The PDK used here is IHP SG13G2 with a modified .lib file: the timing, capacitance and power values were changed, while the .lef, .gds and wire RC files are unchanged. All results below are for the modified .lib, and differ from what the original PDK gives.

**config.mk**
```make
export PLATFORM = ihp-sg13g2
export DESIGN_NAME = add_lane_pipe
export DESIGN_NICKNAME = d
export VERILOG_FILES = /design/src/rtl/add_lane_pipe.sv
export SDC_FILE = /design/constraint.sdc
export NUM_CORES = 1
export LEC_CHECK = 0
export BUFFER_PORTS_ARGS = -buffer_cell sg13g2_buf_2
export CELL_PAD_IN_SITES_DETAIL_PLACEMENT = 1
export CELL_PAD_IN_SITES_GLOBAL_PLACEMENT = 1
export CORE_MARGIN = 22
export CORE_UTILIZATION = 37
export CTS_CLUSTER_DIAMETER = 40
export DETAILED_ROUTE_END_ITERATION = 10
export LIB_FILES = /design/modified/sg13g2_stdcell_typ_1p20V_25C.lib
export PLACE_DENSITY = 0.78
export SYNTH_ARGS = -nofsm -noshare
export SYNTH_HDL_FRONTEND = slang
export SYNTH_SLANG_ARGS = --single-unit
export TNS_END_PERCENT = 1
```
**constraint.sdc**
```tcl
create_clock -name clock -period 0.8 [get_ports clock]
set_input_delay 0.04 -clock clock [delete_from_list [all_inputs] [get_ports clock]]
set_output_delay 0.04 -clock clock [all_outputs]
set_load 0.05 [all_outputs]
```
**src/rtl/add_lane_pipe.sv**
```systemverilog
// Multi-lane elastic pipelined adder: LANES independent a+b lanes sharing one valid/ready pipeline.
// Optional macro ADD_LANE_PIPE_SAT_EN clamps overflowing lanes and counts saturation events.
module add_lane_pipe #(
    parameter int DATA_W     = 8,
    parameter int LANES      = 2,
    parameter int PIPE_DEPTH = 2,
    parameter int TAG_W      = 4
) (
    input  logic                             clock,
    input  logic                             reset,
    input  logic                             in_valid,
    output logic                             in_ready,
    input  logic [LANES*DATA_W-1:0]          in_a,
    input  logic [LANES*DATA_W-1:0]          in_b,
    input  logic [TAG_W-1:0]                 in_tag,
    output logic                             out_valid,
    input  logic                             out_ready,
    output logic [LANES*(DATA_W+1)-1:0]      out_sum,
    output logic [TAG_W-1:0]                 out_tag,
    output logic [$clog2(PIPE_DEPTH+1)-1:0]  occupancy,
    output logic [15:0]                      sat_count
);

    localparam int SUM_W = LANES * (DATA_W + 1);
    localparam int OCC_W = $clog2(PIPE_DEPTH + 1);
    localparam int LAST  = PIPE_DEPTH - 1;

    logic [PIPE_DEPTH-1:0] r_v;
    logic [SUM_W-1:0]      r_sum [PIPE_DEPTH];
    logic [TAG_W-1:0]      r_tag [PIPE_DEPTH];

    logic [PIPE_DEPTH-1:0] w_en;
    logic [SUM_W-1:0]      w_sum0;
    logic [DATA_W:0]       w_lane;
    logic [OCC_W-1:0]      w_occ;
    logic                  w_accept;
    logic                  w_tail_full;
`ifdef ADD_LANE_PIPE_SAT_EN
    logic [15:0]           w_sat_num;
    logic [16:0]           w_sat_next;
    logic [15:0]           r_sat_count;
`endif

    // Handshake: a transfer happens on a rising edge where valid && ready; ready never waits on valid.
    // Stage k may advance unless it and every stage downstream of it are full while out_ready is low.
    always_comb begin
        w_en        = '0;
        w_tail_full = 1'b1;
        for (int k = LAST; k >= 0; k--) begin
            w_tail_full = w_tail_full & r_v[k];
            w_en[k]     = ~w_tail_full | out_ready;
        end
    end

    assign w_accept = in_valid & w_en[0] & ~reset;

    always_comb begin
        w_sum0 = '0;
        w_lane = '0;
`ifdef ADD_LANE_PIPE_SAT_EN
        w_sat_num = '0;
`endif
        for (int i = 0; i < LANES; i++) begin
            w_lane = {1'b0, in_a[i*DATA_W +: DATA_W]} + {1'b0, in_b[i*DATA_W +: DATA_W]};
`ifdef ADD_LANE_PIPE_SAT_EN
            if (w_lane[DATA_W]) begin
                w_lane    = {1'b0, {DATA_W{1'b1}}};
                w_sat_num = w_sat_num + 16'd1;
            end
`endif
            w_sum0[i*(DATA_W+1) +: DATA_W+1] = w_lane;
        end
    end

    always_ff @(posedge clock) begin
        if (reset) begin
            r_v <= '0;
            for (int k = 0; k < PIPE_DEPTH; k++) begin
                r_sum[k] <= '0;
                r_tag[k] <= '0;
            end
        end else begin
            if (w_en[0]) begin
                r_v[0] <= w_accept;
                if (w_accept) begin
                    r_sum[0] <= w_sum0;
                    r_tag[0] <= in_tag;
                end
            end
            for (int k = 1; k < PIPE_DEPTH; k++) begin
                if (w_en[k]) begin
                    r_v[k]   <= r_v[k-1];
                    r_sum[k] <= r_sum[k-1];
                    r_tag[k] <= r_tag[k-1];
                end
            end
        end
    end

    always_comb begin
        w_occ = '0;
        for (int k = 0; k < PIPE_DEPTH; k++) begin
            w_occ = w_occ + OCC_W'(r_v[k]);
        end
    end

`ifdef ADD_LANE_PIPE_SAT_EN
    assign w_sat_next = {1'b0, r_sat_count} + {1'b0, w_sat_num};

    // Counter sticks at all-ones rather than wrapping.
    always_ff @(posedge clock) begin
        if (reset) begin
            r_sat_count <= '0;
        end else if (w_accept) begin
            r_sat_count <= w_sat_next[16] ? 16'hFFFF : w_sat_next[15:0];
        end
    end

    assign sat_count = r_sat_count;
`else
    assign sat_count = '0;
`endif

    // Outputs read as idle for the whole reset cycle, not just after the reset edge.
    assign in_ready  = w_en[0] | reset;
    assign out_valid = r_v[LAST] & ~reset;
    assign out_sum   = reset ? '0 : r_sum[LAST];
    assign out_tag   = reset ? '0 : r_tag[LAST];
    assign occupancy = reset ? '0 : w_occ;

endmodule

```
**ihp-sg13g2_excerpts/config.mk**
```make
# Excerpt of ihp-sg13g2/config.mk
# A value set with ?= is a default, which the design's own settings replace.
export DONT_USE_CELLS += \
sg13g2_lgcp_1 \
sg13g2_sighold \
sg13g2_slgcp_1 \
sg13g2_dfrbp_2
export MIN_ROUTING_LAYER    ?= Metal2
export MAX_ROUTING_LAYER    ?= Metal5
```
**ihp-sg13g2_excerpts/tech.lef**
```lef
# Excerpt of ihp-sg13g2/lef/sg13g2_tech.lef
LAYER Metal1
  TYPE ROUTING ;
  DIRECTION HORIZONTAL ;
  PITCH 0.42 ;
  WIDTH 0.16 ;
END Metal1
LAYER Metal2
  TYPE ROUTING ;
  DIRECTION VERTICAL ;
  PITCH 0.48 ;
  WIDTH 0.20 ;
END Metal2
LAYER Metal3
  TYPE ROUTING ;
  DIRECTION HORIZONTAL ;
  PITCH 0.42 ;
  WIDTH 0.20 ;
END Metal3
LAYER Metal4
  TYPE ROUTING ;
  DIRECTION VERTICAL ;
  PITCH 0.48 ;
  WIDTH 0.20 ;
END Metal4
LAYER Metal5
  TYPE ROUTING ;
  DIRECTION HORIZONTAL ;
  PITCH 0.42 ;
  WIDTH 0.20 ;
END Metal5
# Excerpt of ihp-sg13g2/lef/sg13g2_stdcell.lef
SITE CoreSite
  CLASS CORE ;
  SIZE 0.48 BY 3.78 ;
END CoreSite
```
**ihp-sg13g2_excerpts/setRC.tcl**
```tcl
# Excerpt of ihp-sg13g2/setRC.tcl
# Resistance in kohm and capacitance in pF, per um of wire. Final timing uses extracted values instead.
set_layer_rc -layer Metal2 -resistance 2.53519E-03 -capacitance 1.69121E-04
set_layer_rc -layer Metal3 -resistance 1.54329E-03 -capacitance 1.82832E-04
set_layer_rc -layer Metal4 -resistance 6.31424E-04 -capacitance 1.66454E-04
set_layer_rc -layer Metal5 -resistance 6.84051E-04 -capacitance 8.57431E-05
set_wire_rc -signal -resistance 2.07259E-03 -capacitance 1.73072E-04
set_wire_rc -clock -resistance 2.48603E-03 -capacitance 1.44812E-04
```
**ihp-sg13g2_excerpts/modified/cells.lib**
```liberty
/* modified .lib (not the original values) */
/* Excerpt of the modified library that the flow read. Cells: for some kinds of gate, the type with
   the most total area after synthesis of run 1. Some cells of the worst setup path after layout of
   run 1 are included. Some of that path's arcs have their delay table, with only the index points
   near the path's slews and loads. The other tables are samples, cut to their first index points.
   Other cells, attributes and tables are omitted. */
/* /design/modified/sg13g2_stdcell_typ_1p20V_25C.lib (modified) */
library (sg13g2_stdcell_typ_1p20V_25C) {
  delay_model : table_lookup;
  capacitive_load_unit (1,pf);
  leakage_power_unit : "1pW";
  time_unit : "1ns";
  voltage_unit : "1V";
  nom_voltage : 1.2;
  power_lut_template (POWER_7x7ds1) {
    variable_1 : input_transition_time;
    variable_2 : total_output_net_capacitance;
  }
  lu_table_template (TIMING_DELAY_7x7ds1) {
    variable_1 : input_net_transition;
    variable_2 : total_output_net_capacitance;
  }
  power_lut_template (passive_POWER_7x1ds1) {
    variable_1 : input_transition_time;
  }
  cell (sg13g2_a21oi_1) {
    area : 9.072;
    cell_leakage_power : 78.9891;
    pin (Y) {
      direction : "output";
      function : "!((A1*A2)+B1)";
      max_capacitance : 0.3;
      timing () {
        related_pin : "A1";
        timing_sense : negative_unate;
        timing_type : combinational;
        cell_rise (TIMING_DELAY_7x7ds1) {
          index_1 ("0.0186, 0.0966, 0.174");
          index_2 ("0.001, 0.0234");
          values ( \
            "0.0351826, 0.134027", \
            "0.0544859, 0.158371", \
            "0.0650524, 0.178839" \
          );
        }
      }
      internal_power () {
        related_pin : "B1";
        rise_power (POWER_7x7ds1) {
          index_1 ("0.0186, 0.0966");
          index_2 ("0.001, 0.0234, 0.039");
          values ( \
            "0.0029985, 0.00359676, 0.00354158", \
            "0.00291902, 0.00326401, 0.00332823" \
          );
        }
      }
    }
    pin (A1) {
      direction : "input";
      capacitance : 0.00271253;
    }
    pin (A2) {
      direction : "input";
      capacitance : 0.00274454;
    }
    pin (B1) {
      direction : "input";
      capacitance : 0.00259046;
    }
  }
  cell (sg13g2_and2_1) {
    area : 9.072;
    cell_leakage_power : 121.097;
    pin (X) {
      direction : "output";
      function : "(A*B)";
      max_capacitance : 0.3;
      timing () {
        related_pin : "A";
        timing_sense : positive_unate;
        timing_type : combinational;
        cell_rise (TIMING_DELAY_7x7ds1) {
          index_1 ("0.0186, 0.0966, 0.174");
          index_2 ("0.001, 0.0234");
          values ( \
            "0.0503861, 0.102662", \
            "0.0748503, 0.127866", \
            "0.0909044, 0.144548" \
          );
        }
      }
    }
    pin (A) {
      direction : "input";
      capacitance : 0.00221203;
    }
    pin (B) {
      direction : "input";
      capacitance : 0.00220642;
    }
  }
  cell (sg13g2_buf_1) {
    area : 7.2576;
    cell_leakage_power : 125.761;
    pin (X) {
      direction : "output";
      function : "A";
      max_capacitance : 0.3;
    }
    pin (A) {
      direction : "input";
      capacitance : 0.00271607;
    }
  }
  cell (sg13g2_buf_8) {
    area : 23.5872;
    pin (X) {
      direction : "output";
      function : "A";
      max_capacitance : 2.4;
      timing () {
        related_pin : "A";
        timing_sense : positive_unate;
        timing_type : combinational;
        cell_rise (TIMING_DELAY_7x7ds1) {
          index_1 ("0.0186, 0.0966");
          index_2 ("0.001, 0.1872, 0.312");
          values ( \
            "0.0670445, 0.154453, 0.207094", \
            "0.112414, 0.201234, 0.253696" \
          );
        }
        cell_fall (TIMING_DELAY_7x7ds1) {
          index_1 ("0.0966, 0.174");
          index_2 ("0.001, 0.1872");
          values ( \
            "0.120238, 0.200341", \
            "0.149924, 0.232625" \
          );
        }
      }
    }
    pin (A) {
      direction : "input";
      capacitance : 0.0102789;
    }
  }
  cell (sg13g2_dfrbpq_1) {
    area : 48.9888;
    cell_leakage_power : 500.306;
    pin (Q) {
      direction : "output";
      function : "IQ";
      max_capacitance : 0.3;
    }
    pin (CLK) {
      direction : "input";
      capacitance : 0.00315744;
      internal_power () {
        rise_power (passive_POWER_7x1ds1) {
          index_1 ("0.0186, 0.0966, 0.174");
          values ( \
            "0.0102735, 0.00991427, 0.00993882" \
          );
        }
      }
    }
    pin (D) {
      direction : "input";
      capacitance : 0.00161837;
    }
    pin (RESET_B) {
      direction : "input";
      capacitance : 0.00579879;
    }
    ff (IQ,IQN) {
      clear : "RESET_B'";
      clocked_on : "CLK";
      next_state : "D";
    }
  }
  cell (sg13g2_dfrbpq_2) {
    area : 50.8032;
    pin (Q) {
      direction : "output";
      function : "IQ";
      max_capacitance : 0.6;
      timing () {
        related_pin : "CLK";
        timing_sense : non_unate;
        timing_type : rising_edge;
        cell_rise (TIMING_DELAY_7x7ds1) {
          index_1 ("0.0186, 0.0966");
          index_2 ("0.001, 0.0468");
          values ( \
            "0.112211, 0.160294", \
            "0.137369, 0.185446" \
          );
        }
      }
    }
    pin (CLK) {
      direction : "input";
      capacitance : 0.00316813;
    }
    pin (D) {
      direction : "input";
      capacitance : 0.00162254;
    }
    pin (RESET_B) {
      direction : "input";
      capacitance : 0.00584902;
    }
    ff (IQ,IQN) {
      clear : "RESET_B'";
      clocked_on : "CLK";
      next_state : "D";
    }
  }
  cell (sg13g2_inv_1) {
    area : 5.4432;
    cell_leakage_power : 41.5821;
    pin (Y) {
      direction : "output";
      function : "!(A)";
      max_capacitance : 0.3;
      timing () {
        related_pin : "A";
        timing_sense : negative_unate;
        timing_type : combinational;
        cell_rise (TIMING_DELAY_7x7ds1) {
          index_1 ("0.0186, 0.0966, 0.174");
          index_2 ("0.001, 0.0234");
          values ( \
            "0.0172743, 0.0713134", \
            "0.0334601, 0.106998", \
            "0.0415458, 0.135265" \
          );
        }
      }
    }
    pin (A) {
      direction : "input";
      capacitance : 0.00312552;
    }
  }
  cell (sg13g2_nand2_1) {
    area : 7.2576;
    cell_leakage_power : 77.9958;
    pin (Y) {
      direction : "output";
      function : "!(A*B)";
      max_capacitance : 0.3;
      internal_power () {
        related_pin : "B";
        rise_power (POWER_7x7ds1) {
          index_1 ("0.0186, 0.0966, 0.174");
          index_2 ("0.001, 0.0234, 0.039");
          values ( \
            "0.00262787, 0.00282663, 0.00279338", \
            "0.00242235, 0.00264324, 0.00265024", \
            "0.00257908, 0.00256016, 0.00261015" \
          );
        }
      }
    }
    pin (A) {
      direction : "input";
      capacitance : 0.00282821;
    }
    pin (B) {
      direction : "input";
      capacitance : 0.00291856;
    }
  }
  cell (sg13g2_nand3b_1) {
    area : 12.7008;
    pin (Y) {
      direction : "output";
      function : "!(!A_N*B*C)";
      max_capacitance : 0.3;
      timing () {
        related_pin : "C";
        timing_sense : negative_unate;
        timing_type : combinational;
        cell_fall (TIMING_DELAY_7x7ds1) {
          index_1 ("0.0186, 0.0966");
          index_2 ("0.001, 0.0234");
          values ( \
            "0.0439713, 0.143307", \
            "0.0622118, 0.165674" \
          );
        }
      }
    }
    pin (A_N) {
      direction : "input";
      capacitance : 0.00217811;
    }
    pin (B) {
      direction : "input";
      capacitance : 0.00291363;
    }
    pin (C) {
      direction : "input";
      capacitance : 0.00293004;
    }
  }
  cell (sg13g2_nor2b_1) {
    area : 9.072;
    cell_leakage_power : 95.0883;
    pin (Y) {
      direction : "output";
      function : "!(A+!B_N)";
      max_capacitance : 0.3;
    }
    pin (A) {
      direction : "input";
      capacitance : 0.00283578;
    }
    pin (B_N) {
      direction : "input";
      capacitance : 0.00219795;
    }
  }
  cell (sg13g2_nor2b_2) {
    area : 12.7008;
    pin (Y) {
      direction : "output";
      function : "!(A+!B_N)";
      max_capacitance : 0.6;
      timing () {
        related_pin : "B_N";
        timing_sense : positive_unate;
        timing_type : combinational;
        cell_rise (TIMING_DELAY_7x7ds1) {
          index_1 ("0.0186, 0.0966");
          index_2 ("0.001, 0.0468");
          values ( \
            "0.0612747, 0.166906", \
            "0.0909355, 0.196659" \
          );
        }
      }
    }
    pin (A) {
      direction : "input";
      capacitance : 0.0055015;
    }
    pin (B_N) {
      direction : "input";
      capacitance : 0.00260006;
    }
  }
  cell (sg13g2_o21ai_1) {
    area : 9.072;
    cell_leakage_power : 135.505;
    pin (Y) {
      direction : "output";
      function : "!((A1+A2)*B1)";
      max_capacitance : 0.3;
      timing () {
        related_pin : "A1";
        timing_sense : negative_unate;
        timing_type : combinational;
        cell_rise (TIMING_DELAY_7x7ds1) {
          index_1 ("0.0186, 0.0966, 0.174");
          index_2 ("0.001, 0.0234, 0.039");
          values ( \
            "0.0661731, 0.221391, 0.327674", \
            "0.0943948, 0.253472, 0.360035", \
            "0.112745, 0.280927, 0.387881" \
          );
        }
      }
    }
    pin (A1) {
      direction : "input";
      capacitance : 0.00407958;
    }
    pin (A2) {
      direction : "input";
      capacitance : 0.00404213;
    }
    pin (B1) {
      direction : "input";
      capacitance : 0.00388365;
    }
  }
  cell (sg13g2_or2_1) {
    area : 9.072;
    cell_leakage_power : 108.001;
    pin (X) {
      direction : "output";
      function : "(A+B)";
      max_capacitance : 0.3;
      timing () {
        related_pin : "A";
        timing_sense : positive_unate;
        timing_type : combinational;
        cell_rise (TIMING_DELAY_7x7ds1) {
          index_1 ("0.0186, 0.0966");
          index_2 ("0.001, 0.0234, 0.039");
          values ( \
            "0.047348, 0.102766, 0.13925", \
            "0.0785655, 0.134424, 0.170952" \
          );
        }
      }
    }
    pin (A) {
      direction : "input";
      capacitance : 0.00271563;
    }
    pin (B) {
      direction : "input";
      capacitance : 0.00252683;
    }
  }
  cell (sg13g2_tiehi) {
    area : 7.2576;
    cell_leakage_power : 42.3883;
    pin (L_HI) {
      direction : "output";
      function : "1";
    }
  }
  cell (sg13g2_xnor2_1) {
    area : 14.5152;
    cell_leakage_power : 190.872;
    pin (Y) {
      direction : "output";
      function : "!(A^B)";
      max_capacitance : 0.3;
      timing () {
        related_pin : "A";
        timing_sense : non_unate;
        timing_type : combinational;
        cell_rise (TIMING_DELAY_7x7ds1) {
          index_1 ("0.0186, 0.0966");
          index_2 ("0.001, 0.0234");
          values ( \
            "0.0429729, 0.147268", \
            "0.0647309, 0.172681" \
          );
        }
      }
    }
    pin (A) {
      direction : "input";
      capacitance : 0.00652128;
    }
    pin (B) {
      direction : "input";
      capacitance : 0.00590244;
    }
  }
}
```
The following results are with the modified .lib, not the original.
[Word-level counts from Yosys, hierarchy flattened]
Memories as Yosys holds them, arrays and structs flattened.
Index checks and enable logic that the tools add are counted.
Widths: inputs -> output; s select.
Storage, ports and cells
  bits in registers: 2
  bits in writable memories: 44
  memories kept: 2
Operators by class
  add/sub/neg operators: 3
  mux-type cells: 16
  bitwise logic cells: 14
Memory list
  r_sum: words 2, width 18, read ports 2, clocked after memory_dff 0, wr ports 2, RTL line 29  | logic [SUM_W-1:0] r_sum [PIPE_DEPTH];
  r_tag: words 2, width 4, read ports 2, clocked after memory_dff 0, wr ports 2, RTL line 30  | logic [TAG_W-1:0] r_tag [PIPE_DEPTH];
Operators by type and width (number)
  $mux 18: 3
  $add 8x8->9: 2
  $mux 4: 3
  $mux 1: 9
  $or 1x1->1: 7
  $and 1x1->1: 4
  $not 1->1: 3
  $add 1x1->2: 1
  $mux 2: 1

[Longest topological paths before layout]
Gate-level depths: netlist of run 1.
  depth in word-level cells: 10
  gate-level depth with buffers: 7
  mapped depth without buffers: 5

[Worst setup path after synthesis of run 1]
No wires, ideal clock.
  kind: input to register
  start: in reset
  end: reg r_v[0]
  library setup time: 84 ps
  arrival time: 902 ps
  path slack: -186 ps
  stages: 4
  path buffers: 1
  path through: buf_1 > nor2b_1 > nand3b_1 > nand2_1
On the way
  word-level cells in the longest chain between the ends: 2
RTL lines
  from (decl): RTL line 10  | input logic reset,
  $not 1->1: RTL line 55  | assign w_accept = in_valid & w_en[0] & ~reset;
  $and 1x1->1: RTL line 55
  to (signal assigned): RTL line 84  | r_v[0] <= w_accept;
  to (signal, indexed assignment): RTL line 92  | r_v[k] <= r_v[k-1];
  to (decl): RTL line 28  | logic [PIPE_DEPTH-1:0] r_v;
Several ways; a longest one is shown, not always the timed one.
A chain may end at the register's enable or synchronous reset.

[Worst setup path after layout of run 1]
  start: reg r_v[1]
  end: out in_ready
On the way
  word-level cells in the longest chain between the ends: 4
RTL lines
  $and 1x1->1: RTL line 50  | w_tail_full = w_tail_full & r_v[k];
  $not 1->1: RTL line 51  | w_en[k] = ~w_tail_full | out_ready;
  $or 1x1->1: RTL line 51
  $or 1x1->1: RTL line 125  | assign in_ready = w_en[0] | reset;
  to (decl): RTL line 12  | output logic in_ready,
Every way passes these cells.

[The excerpt's cells in the synthesized netlist of run 1]
Instances and area
  dfrbpq_1: number 46, area 2253.5 µm²
  nand2_1: number 76, area 551.6 µm²
  a21oi_1: number 51, area 462.7 µm²
  xnor2_1: number 21, area 304.8 µm²
  nor2b_1: number 25, area 226.8 µm²
  buf_1: number 28, area 203.2 µm²
  o21ai_1: number 12, area 108.9 µm²
  inv_1: number 10, area 54.4 µm²
  and2_1: number 4, area 36.3 µm²
  or2_1: number 4, area 36.3 µm²
  nand3b_1: number 2, area 25.4 µm²
  tiehi: number 1, area 7.3 µm²
  types not in the excerpt (14): number 100, area 1008.7 µm²
  total: number 380, area 5279.8 µm²

[Cell delays on the worst setup path of the routed design of run 1]
With extracted wires. A load is pins plus wire; the timer also models wire resistance, so a delay can differ from the table's value at that load.
Start of the path
  kind: register to output
  clock arrival at the launching flip-flop: 0.2963 ns
Arc by arc
  dfrbpq_2: timing arc CLK to Q, edges rise to rise, wire delay to the input 0.0000 ns, input transition 0.0602 ns, fanout 3, load 0.0235 pF, cell delay 0.1490 ns, arrival at the output 0.4453 ns
  buf_8: timing arc A to X, edges rise to rise, wire delay to the input 0.0006 ns, input transition 0.0399 ns, fanout 2, load 0.0107 pF, cell delay 0.0840 ns, arrival at the output 0.5299 ns
  nor2b_2: timing arc B_N to Y, edges rise to rise, wire delay to the input 0.0000 ns, input transition 0.0239 ns, fanout 3, load 0.0163 pF, cell delay 0.0985 ns, arrival at the output 0.6284 ns
  nand3b_1: timing arc C to Y, edges rise to fall, wire delay to the input 0.0000 ns, input transition 0.0661 ns, fanout 2, load 0.0174 pF, cell delay 0.1294 ns, arrival at the output 0.7579 ns
  buf_8: timing arc A to X, edges fall to fall, wire delay to the input 0.0003 ns, input transition 0.1235 ns, fanout 1, load 0.0566 pF, cell delay 0.1541 ns, arrival at the output 0.9122 ns
End of the path
  arrival time: 0.9136 ns
  required time: 0.7600 ns
  path slack: -0.1536 ns

The following results are with the modified .lib, not the original.
==> results.sh, run 1 <==
export IMPL_synth_ff_type="dfrbpq_1"
export IMPL_timing_final_ws_setup_ps=-154
export IMPL_syn_avg_cell_area_um2=13.9
export IMPL_final_min_clock_period_ps=954
export IMPL_antenna_found_initial=0
export IMPL_numCtsBuffers=9
export IMPL_rsz0062_at_grt="yes"
export IMPL_nNetsFinal=589
export IMPL_critical_path_class="reg -> out"
export IMPL_fin_total_pwr_mw=5.56
export IMPL_placementRows=31
export IMPL_synth_xor_xnor_area_share_pct=6.87
export IMPL_grt_pass1_vias=3132
export IMPL_hp_class="in -> reg"
export IMPL_cts_root_buf="buf_4"
export IMPL_dr_pass1_iters=4
export IMPL_p_int_mw=4.37
export IMPL_maxSlewHeadroom_pct=89.2
export IMPL_p_comb_share_pct=20.7
export IMPL_crit_cells=4
export IMPL_yosys_warnings=1
export IMPL_r2r_cells=6
export IMPL_vias_per_cell=5.29
export IMPL_timing_reg2reg_setup_slack_ps=-90
export IMPL_drt_iter0_markers=102
export IMPL_worst_pin_slew_ps=270
export IMPL_pre_cts_slack_ps=-120
export IMPL_routedWlPerCell_um=23.5
export IMPL_crit_path_max_incr_delay_ps=150
export IMPL_hold_viol_final=0
export IMPL_critical_path_top_delay_family="simple AND/OR/NAND/NOR gates"
export IMPL_synthDistinctLibCells=26
export IMPL_cp_num_buf_inv=2
export IMPL_cp_max_fo=3
export IMPL_p_sw_share_pct=21.4
export IMPL_synth_mux_area_fraction_pct=0
export IMPL_drv_slew=0
export IMPL_crit_chain="buf_8 > nor2b_2 > nand3b_1 > buf_8"
export IMPL_antenna_cells=0
export IMPL_synth_comb_area_leader="simple AND/OR/NAND/NOR gates"
export IMPL_grt_usage_pct=6.60
export IMPL_crit_path_top_delay_cell="dfrbpq_2"
export IMPL_min_period_over_period_pct=119
export IMPL_htree_levels=3
export IMPL_coreArea_um2=13900
export IMPL_tritoncts="done"
export IMPL_grt_pass1_wl_mm=20.0
export IMPL_remaining_drc_errors=0
export IMPL_drv_fanout=0
export IMPL_crit_path_frequent_cell="buf_8"
export IMPL_drive_gt1_share_pct=21.3
export IMPL_synth_seq_cells=46
export IMPL_die_y_um=163
export IMPL_p_per_area_nw_per_um2=785
export IMPL_cts_buffer_depth=2
export IMPL_die_area_um2=26700
export IMPL_synth_area_leaders="dfrbpq_1 43%, nand2_1 10%, a21oi_1 8.8%"
export IMPL_switchingPower_mw=1.19
export IMPL_die_w_um=163
export IMPL_via_count=2904
export IMPL_hold_depth=4
export IMPL_p_leak_nw=322
export IMPL_cap_violations=0
export IMPL_area_growth_pct=34.2
export IMPL_setup_viol=36
export IMPL_max_freq_mhz=1050
export IMPL_tns_ps=-1430
export IMPL_gp_congestion=0.550
export IMPL_synth_top_area_cell="dfrbpq_1"
export IMPL_cp_required_ps=760
export IMPL_taps=0
export IMPL_place_hpwl_mm=10.6
export IMPL_p_clk_share_pct=23.0
export IMPL_yosys_top_cells_count="76 x nand2_1, 51 x a21oi_1, 46 x dfrbpq_1"
export IMPL_violations="negative setup slack"
export IMPL_synth_area_um2=5280
export IMPL_ys_seq_area_share_pct=42.7
export IMPL_clk_latency_ps=300
export IMPL_wl_metal2_mm=7.85
export IMPL_ir_drop_uv=15200
export IMPL_start_util_pct=37.9
export IMPL_wl_metal3_mm=4.91
export IMPL_utilization_pct=50.8
export IMPL_synth_top_area_share_pct=42.7
export IMPL_cts_sinks=46
export IMPL_ant_nets=0
export IMPL_grt_start_max_net_pins=9
export IMPL_io_buffers=65
export IMPL_io_pins=82
export IMPL_cp_arrival_ps=910
export IMPL_totalWireLength_mm=12.9
export IMPL_p_seq_share_pct=56.3
export IMPL_grt_overflow_total=0
export IMPL_start_kind="flop"
export IMPL_yosys_area_share_simple_pct=27.1
export IMPL_status="complete, but fails checks"
export IMPL_path_clk_slew_ps=60
export IMPL_finClkSkew_ps=4.60
export IMPL_end_kind="output port"
export IMPL_placed_area_um2=6580
export IMPL_syn_inst=380
export IMPL_metal4WireLength_um=140
export IMPL_synth_most_common_cell="nand2_1"
export IMPL_final_area_um2=7090
export IMPL_synth_compound_area_share_pct=16.8
[cell usage in the layout, fill, tap and decap left out]
cell type      count
a21oi_1           45
tielo             16
nand4_1            4
and2_2             1
nor2b_2            3
a221oi_1           8
xnor2_1           21
a21oi_2            8
nand2_1           73
and3_1             2
buf_2             72
buf_8             14
buf_4             12
nand3_1           16
dfrbpq_2           1
nand3b_1           2
buf_1             35
nor3_1             8
a21o_1            10
dfrbpq_1          45
a22oi_1            4
inv_1             10
xor2_1             4
nor2_1            23
nor2b_1           22
or2_1              4
dlygate4sd3_1     10
and2_1             3
tiehi             46
nand2b_1           9
nand2_2            3
nor2_2             3
o21ai_1           12
[stage by stage]
| stage | cells | hold slack (ps) |
|---|---|---|
| detailed placement | 526 | 187 |
| floorplan | 440 | 112 |
| global placement | 526 | 185 |
| finish | 549 | 21.8 |
| global route | 549 | 9.33 |
| CTS | 547 | 3.73 |
[state kept, by name (all words and copies together) (netlist names)]
| register | cells |
|---|---|
| r_sum | 36 |
| r_tag | 8 |
| r_v | 2 |
[final timing paths]
| kind | startpoint | to |
|---|---|---|
| worst max-delay path | r_v[1] | in_ready |
| worst min-delay path | in_b[15] | r_sum[0][17] |
| worst max register to register | r_v[1] | r_sum[0][5] |
| worst min register to register | r_tag[0][4] | r_tag[0][4] |
[what timing repair did]
action                     CTS  global route
hold endpoints to repair     7             1
hold buffers                 9             1
setup buffers                1             1
pin swaps                    3             4
setup endpoints to repair   37            33
resized for setup           15            18
[cell families after synthesis]
group,count (synthesis)
buffers and inverters,44
other,2
XOR/XNOR,25
AO/OA/AOI/OAI,87
AND/OR/NAND/NOR,176
flip-flops,46
[cell type report]
cell class	count	area, µm²
clock buffers	11	149
fillers	1035	6860
inverters	10	54.4
multi-input cells	288	2750
flip-flops and latches	46	2260
tie cells	62	450
repair buffers	132	1430
[worst min-delay path, cell delays in order]
cell and delay [ps]:
buf_2 80, nor2_1 40, nor2_2 40, a21o_1 80
[routing by layer]
layer | track usage (%) | share of wire [%] | vias up
Metal2 | 18.3 | 61 | 1304
Metal1 | - | - | 1574
Metal4 | 0 | 1.1 | 0
Metal3 | 9.24 | 38 | 26
Metal5 | 0 | 0 | -
[power groups by stage]
| stage | clock network [mW] | registers (mW) | logic [mW] |
|---|---|---|---|
| floorplan | 0 | 3.15 | 0.649 |
| global placement | 0 | 3.17 | 1.01 |
| detailed placement | 0 | 3.18 | 1.04 |
| CTS | 1.30 | 3.13 | 1.11 |
| global route | 1.38 | 3.14 | 1.25 |
| finish | 1.28 | 3.13 | 1.15 |
Power figures use the tool's default switching activity.
==> run 2: changes to the inputs <==
==> config.mk (replaced) <==
export PLATFORM = ihp-sg13g2
export DESIGN_NAME = add_lane_pipe
export DESIGN_NICKNAME = d
export VERILOG_FILES = /design/src/rtl/add_lane_pipe.sv
export SDC_FILE = /design/constraint.sdc
export NUM_CORES = 1
export LEC_CHECK = 0
export BUFFER_PORTS_ARGS = -buffer_cell sg13g2_buf_2
export CELL_PAD_IN_SITES_DETAIL_PLACEMENT = 0
export CELL_PAD_IN_SITES_GLOBAL_PLACEMENT = 2
export CORE_MARGIN = 22
export CORE_UTILIZATION = 30
export CTS_CLUSTER_DIAMETER = 40
export DETAILED_ROUTE_END_ITERATION = 10
export LIB_FILES = /design/modified/sg13g2_stdcell_typ_1p20V_25C.lib
export PLACE_DENSITY = 0.79
export SYNTH_ARGS = -nofsm -noshare
export SYNTH_HDL_FRONTEND = slang
export SYNTH_SLANG_ARGS = --single-unit
export TNS_END_PERCENT = 1
The following results are with the modified .lib, not the original.
==> results.sh, run 2 (synthesis gave the netlist of run 1 again) <==
export IMPL_drv_slew=0
export IMPL_mostFrequentLayoutCell="nand2_1"
export IMPL_setup_viol=11
export IMPL_io_buffers=65
export IMPL_violations="negative setup slack"
export IMPL_remaining_drc_errors=0
export IMPL_crit_chain="buf_8 > nor2b_2 > nand3b_1 > buf_8"
export IMPL_hold_viol_final=0
export IMPL_grt_overflow_total=0
export IMPL_totalWireLength_mm=11.5
export IMPL_finClkSkew_ps=4.60
export IMPL_antenna_found_initial=0
export IMPL_finalNonFillerCells=549
export IMPL_grt_start_max_net_pins=9
export IMPL_final_min_clock_period_ps=910
export IMPL_top_register="r_sum"
export IMPL_cts_root_buf="buf_4"
export IMPL_dr_pass1_iters=4
export IMPL_clk_latency_ps=300
export IMPL_grt_usage_pct=5.12
export IMPL_tns_ps=-462
export IMPL_worst_pin_slew_ps=260
export IMPL_cp_arrival_ps=870
export IMPL_pre_cts_slack_ps=-100
export IMPL_cap_violations=0
export IMPL_critical_path_top_delay_family="buffers and inverters"
export IMPL_path_clk_slew_ps=60
export IMPL_drt_iter0_markers=98
export IMPL_drv_fanout=0
export IMPL_nNetsFinal=589
export IMPL_utilization_pct=42.0
export IMPL_end_kind="output port"
export IMPL_fin_total_pwr_mw=5.56
export IMPL_cts_sinks=46
export IMPL_coreArea_um2=17000
export IMPL_critical_path_class="reg -> out"
export IMPL_hold_ws_ps=11.2
export IMPL_crit_path_top_delay_cell="buf_8"
export IMPL_crit_path_max_incr_delay_ps=150
export IMPL_min_period_over_period_pct=114
export IMPL_p_leak_nw=496
export IMPL_die_area_um2=31200
export IMPL_rsz0062_at_grt="yes"
export IMPL_tritoncts="done"
export IMPL_ir_drop_uv=20600
export IMPL_gp_congestion=0.515
export IMPL_placed_area_um2=6660
export IMPL_final_area_um2=7160
export IMPL_area_growth_pct=35.6
export IMPL_die_w_um=177
export IMPL_maxSlewHeadroom_pct=89.6
export IMPL_hp_class="in -> reg"
export IMPL_drive_gt1_share_pct=20.8
export IMPL_largest_reg_flops=36
export IMPL_max_freq_mhz=1100
export IMPL_final_cell_mix="75 x nand2_1, 66 x buf_2, 46 x a21oi_1, 46 x tiehi, 45 x dfrbpq_1"
export IMPL_htree_levels=3
export IMPL_start_util_pct=31.0
export IMPL_taps=0
export IMPL_cp_required_ps=760
export IMPL_cp_num_buf_inv=2
export IMPL_place_hpwl_mm=9.50
export IMPL_routedWlPerCell_um=20.9
export IMPL_dp_cells=527
export IMPL_cp_max_fo=3
export IMPL_status="complete, but fails checks"
export IMPL_crit_path_frequent_cell="buf_8"
export IMPL_placementRows=34
export IMPL_cts_buffer_depth=2
export IMPL_grt_pass1_vias=3050
export IMPL_p_per_area_nw_per_um2=777
export IMPL_die_y_um=177
export IMPL_io_pins=82
export IMPL_grt_pass1_wl_mm=18.0
export IMPL_ant_nets=0
export IMPL_via_count=2762
export IMPL_vias_per_cell=5.03
export IMPL_antenna_cells=0
export IMPL_timing_final_ws_setup_ps=-110
export IMPL_start_kind="flop"
export IMPL_numCtsBuffers=9
export IMPL_reg_largest_list="r_sum: 36 flops, r_tag: 8 flops, r_v: 2 flops"
[run 2: cell count changes in the layout (fill, tap and decap cells not counted), sizes merged]
cell | previous run | this run
buf | 133 | 134
dlygate4sd3 | 10 | 9
[run 2: final cells by class]
class	instances	area, µm²
Fill cell	1119	9870
Tie cell	62	450
Sequential cell	46	2260
Inverter	10	54.4
Timing Repair Buffer	132	1520
Clock buffer	11	149
Multi-Input combinational cell	288	2730
[run 2: worst reg2reg max path, stage by stage (launching register included)]
cell and delay [ps]:
dfrbpq_2 140, nand3b_1 190, buf_1 160, a21o_1 90, a21oi_2 60, nor2_1 30, a221oi_1 100
[run 2: final timing paths]
| path | start | endpoint | slack [ps] | cells past startpoint |
|---|---|---|---|---|
| worst max-delay path | r_v[1] | in_ready | -110 | 4 |
| worst min-delay path | in_b[3] | r_sum[0][3] | 10 | 5 |
| worst max register to register | r_v[1] | r_sum[0][16] | -60 | 6 |
| worst min register to register | r_tag[0][6] | r_tag[0][6] | 200 | 2 |
[run 2: what timing repair did]
| action | in CTS | in global routing |
|---|---|---|
| endpoints found under the setup margin | 40 | 49 |
| hold buffers | 9 | 0 |
| hold endpoints to repair | 7 | 0 |
| resized for setup | 15 | 20 |
| setup buffers | 2 | 0 |
| pin swaps | 2 | 3 |
[run 2: power breakdown]
part / internal (mW) / switching [mW]
Clock: 0.731 / 0.538
Combinational: 0.599 / 0.563
Sequential: 3.07 / 0.0561
Total: 4.40 / 1.16
[run 2: routing by layer]
metal	up-vias	track usage [%]	part of all wire, %	wire length, µm
Metal1	1565	-	-	-
Metal2	1183	12.9	55	6360
Metal3	14	8.12	44	5060
Metal4	0	0	0.41	47
Metal5	-	0	0	0
==> run 3: changes to the inputs <==
--- a/config.mk
+++ b/config.mk
@@ -5,9 +5,10 @@
 export SDC_FILE = /design/constraint.sdc
 export NUM_CORES = 1
 export LEC_CHECK = 0
-export BUFFER_PORTS_ARGS = -buffer_cell sg13g2_buf_2
+export BUFFER_PORTS_ARGS = -buffer_cell sg13g2_buf_4
 export CELL_PAD_IN_SITES_DETAIL_PLACEMENT = 0
 export CELL_PAD_IN_SITES_GLOBAL_PLACEMENT = 2
+export CORE_ASPECT_RATIO = 1.5
 export CORE_MARGIN = 22
 export CORE_UTILIZATION = 30
 export CTS_CLUSTER_DIAMETER = 40
The following results are with the modified .lib, not the original.
==> results.sh, run 3 (synthesis gave the netlist of run 1 again) <==
export IMPL_final_area_um2=7470
export IMPL_top_layer="Metal4"
export IMPL_start_kind="flop"
export IMPL_cts_buffer_depth=2
export IMPL_mostFrequentLayoutCell="nand2_1"
export IMPL_die_area_um2=31500
export IMPL_antenna_cells=0
export IMPL_worst_pin_slew_ps=381
export IMPL_dr_pass1_iters=4
export IMPL_grt_start_max_net_pins=9
export IMPL_vias_per_cell=5.05
export IMPL_cp_max_fo=3
export IMPL_final_cell_mix="71 x nand2_1, 62 x buf_4, 46 x a21oi_1, 46 x buf_1, 46 x tiehi"
export IMPL_p_leak_nw=493
export IMPL_totalWireLength_mm=11.8
export IMPL_drv_fanout=0
export IMPL_grt_usage_pct=5.32
export IMPL_tritoncts="done"
export IMPL_via_count=2805
export IMPL_finClkSkew_ps=3.59
export IMPL_grt_pass1_wl_mm=18.8
export IMPL_violations="negative setup slack"
export IMPL_cap_violations=0
export IMPL_wl_metal2_mm=6.50
export IMPL_top_register="r_sum"
export IMPL_metal4WireLength_um=200
export IMPL_place_hpwl_mm=9.94
export IMPL_grt_pass1_vias=3016
export IMPL_critical_path_class="reg -> out"
export IMPL_cp_required_ps=760
export IMPL_reg_largest_list="r_sum: 36 flops, r_tag: 8 flops, r_v: 2 flops"
export IMPL_rsz0062_at_grt="yes"
export IMPL_coreArea_um2=17100
export IMPL_switchingPower_mw=1.23
export IMPL_crit_path_top_delay_cell="buf_8"
export IMPL_antenna_found_initial=0
export IMPL_area_growth_pct=41.5
export IMPL_cts_root_buf="buf_8"
export IMPL_taps=0
export IMPL_placed_area_um2=7000
export IMPL_crit_path_max_incr_delay_ps=150
export IMPL_placementRows=42
export IMPL_drt_iter0_markers=148
export IMPL_p_clk_share_pct=31.6
export IMPL_path_clk_slew_ps=40
export IMPL_pre_cts_slack_ps=-162
export IMPL_setup_viol=20
export IMPL_dp_cells=533
export IMPL_timing_final_ws_setup_ps=-57.6
export IMPL_drv_slew=0
export IMPL_p_per_area_nw_per_um2=848
export IMPL_hold_ws_ps=37.5
export IMPL_htree_levels=3
export IMPL_drive_gt1_share_pct=20.9
export IMPL_clk_latency_ps=230
export IMPL_p_sw_share_pct=19.5
export IMPL_min_period_over_period_pct=107
export IMPL_cp_arrival_ps=820
export IMPL_p_seq_share_pct=49.5
export IMPL_cts_sinks=46
export IMPL_end_kind="output port"
export IMPL_ant_nets=0
export IMPL_die_w_um=152
export IMPL_utilization_pct=43.6
export IMPL_remaining_drc_errors=0
export IMPL_maxSlewHeadroom_pct=84.8
export IMPL_finalNonFillerCells=555
export IMPL_largest_reg_flops=36
export IMPL_nNetsFinal=595
export IMPL_p_int_mw=5.11
export IMPL_start_util_pct=30.8
export IMPL_routedWlPerCell_um=21.3
export IMPL_status="complete, but fails checks"
export IMPL_timing_reg2reg_setup_slack_ps=-40
export IMPL_gp_congestion=0.535
export IMPL_final_min_clock_period_ps=858
export IMPL_hold_viol_final=0
export IMPL_crit_chain="buf_8 > nor2b_2 > nand3b_1 > buf_8"
export IMPL_max_freq_mhz=1170
export IMPL_hp_class="in -> reg"
export IMPL_io_pins=82
export IMPL_crit_path_frequent_cell="buf_8"
export IMPL_die_y_um=206
export IMPL_grt_overflow_total=0
export IMPL_p_comb_share_pct=18.9
export IMPL_wl_metal3_mm=5.13
export IMPL_ir_drop_uv=12700
export IMPL_io_buffers=65
export IMPL_numCtsBuffers=9
[run 3: cell types whose count changed in the layout (fill, tap and decap cells not counted), moves of 4 or more]
cell	change
buf_1	+12
buf_2	-51
buf_4	+48
dlygate4sd3_1	-4
nand2_1	-4
nand2_2	+4
[run 3: worst paths after layout]
check	start	end	depth (start not counted)
worst min register to register	r_tag[0][5]	r_tag[0][5]	2
worst max-delay path	r_v[1]	in_ready	4
worst min-delay path	in_a[15]	r_sum[0][17]	4
worst max register to register	r_v[1]	r_sum[0][10]	6
[run 3: cell type report]
cell class,instances,area (µm²)
Inverter,10,54.4
Multi-Input combinational cell,288,2750
Clock buffer,11,230
Timing Repair Buffer,138,1740
Tie cell,62,450
Sequential cell,46,2260
Fill cell,1128,9670
[run 3: critical path: cells and delay by family (launching register included)]
family                 cells  cell delay (ps)
flip-flops                 1              140
buffers and inverters      2              240
AND/OR/NAND/NOR            2              220
[run 3: stage by stage]
step                power [mW]  TNS, ps
floorplan                 3.80        0
global placement          4.30    -1220
detailed placement        4.31    -2120
CTS                       6.37     -614
global route              6.58    -2280
finish                    6.34     -547
[run 3: power by group through the flow]
stage,clock [mW],sequential (mW),combinational [mW]
global route,2.12,3.15,1.31
floorplan,0,3.15,0.649
CTS,2.05,3.14,1.18
global placement,0,3.17,1.13
detailed placement,0,3.17,1.14
finish,2.00,3.14,1.20
[run 3: routing by layer]
metal   vias up  track usage (%)
Metal1     1583                -
Metal2     1190             14.2
Metal3       32             7.90
Metal4        0                0
Metal5        -                0
[run 3: repair_timing]
item	4_1_cts	5_1_grt
setup buffers	3	4
resized for setup	9	18
hold buffers	5	0
endpoints found under the setup margin	30	37
pin swaps	3	5
hold endpoints to repair	5	0
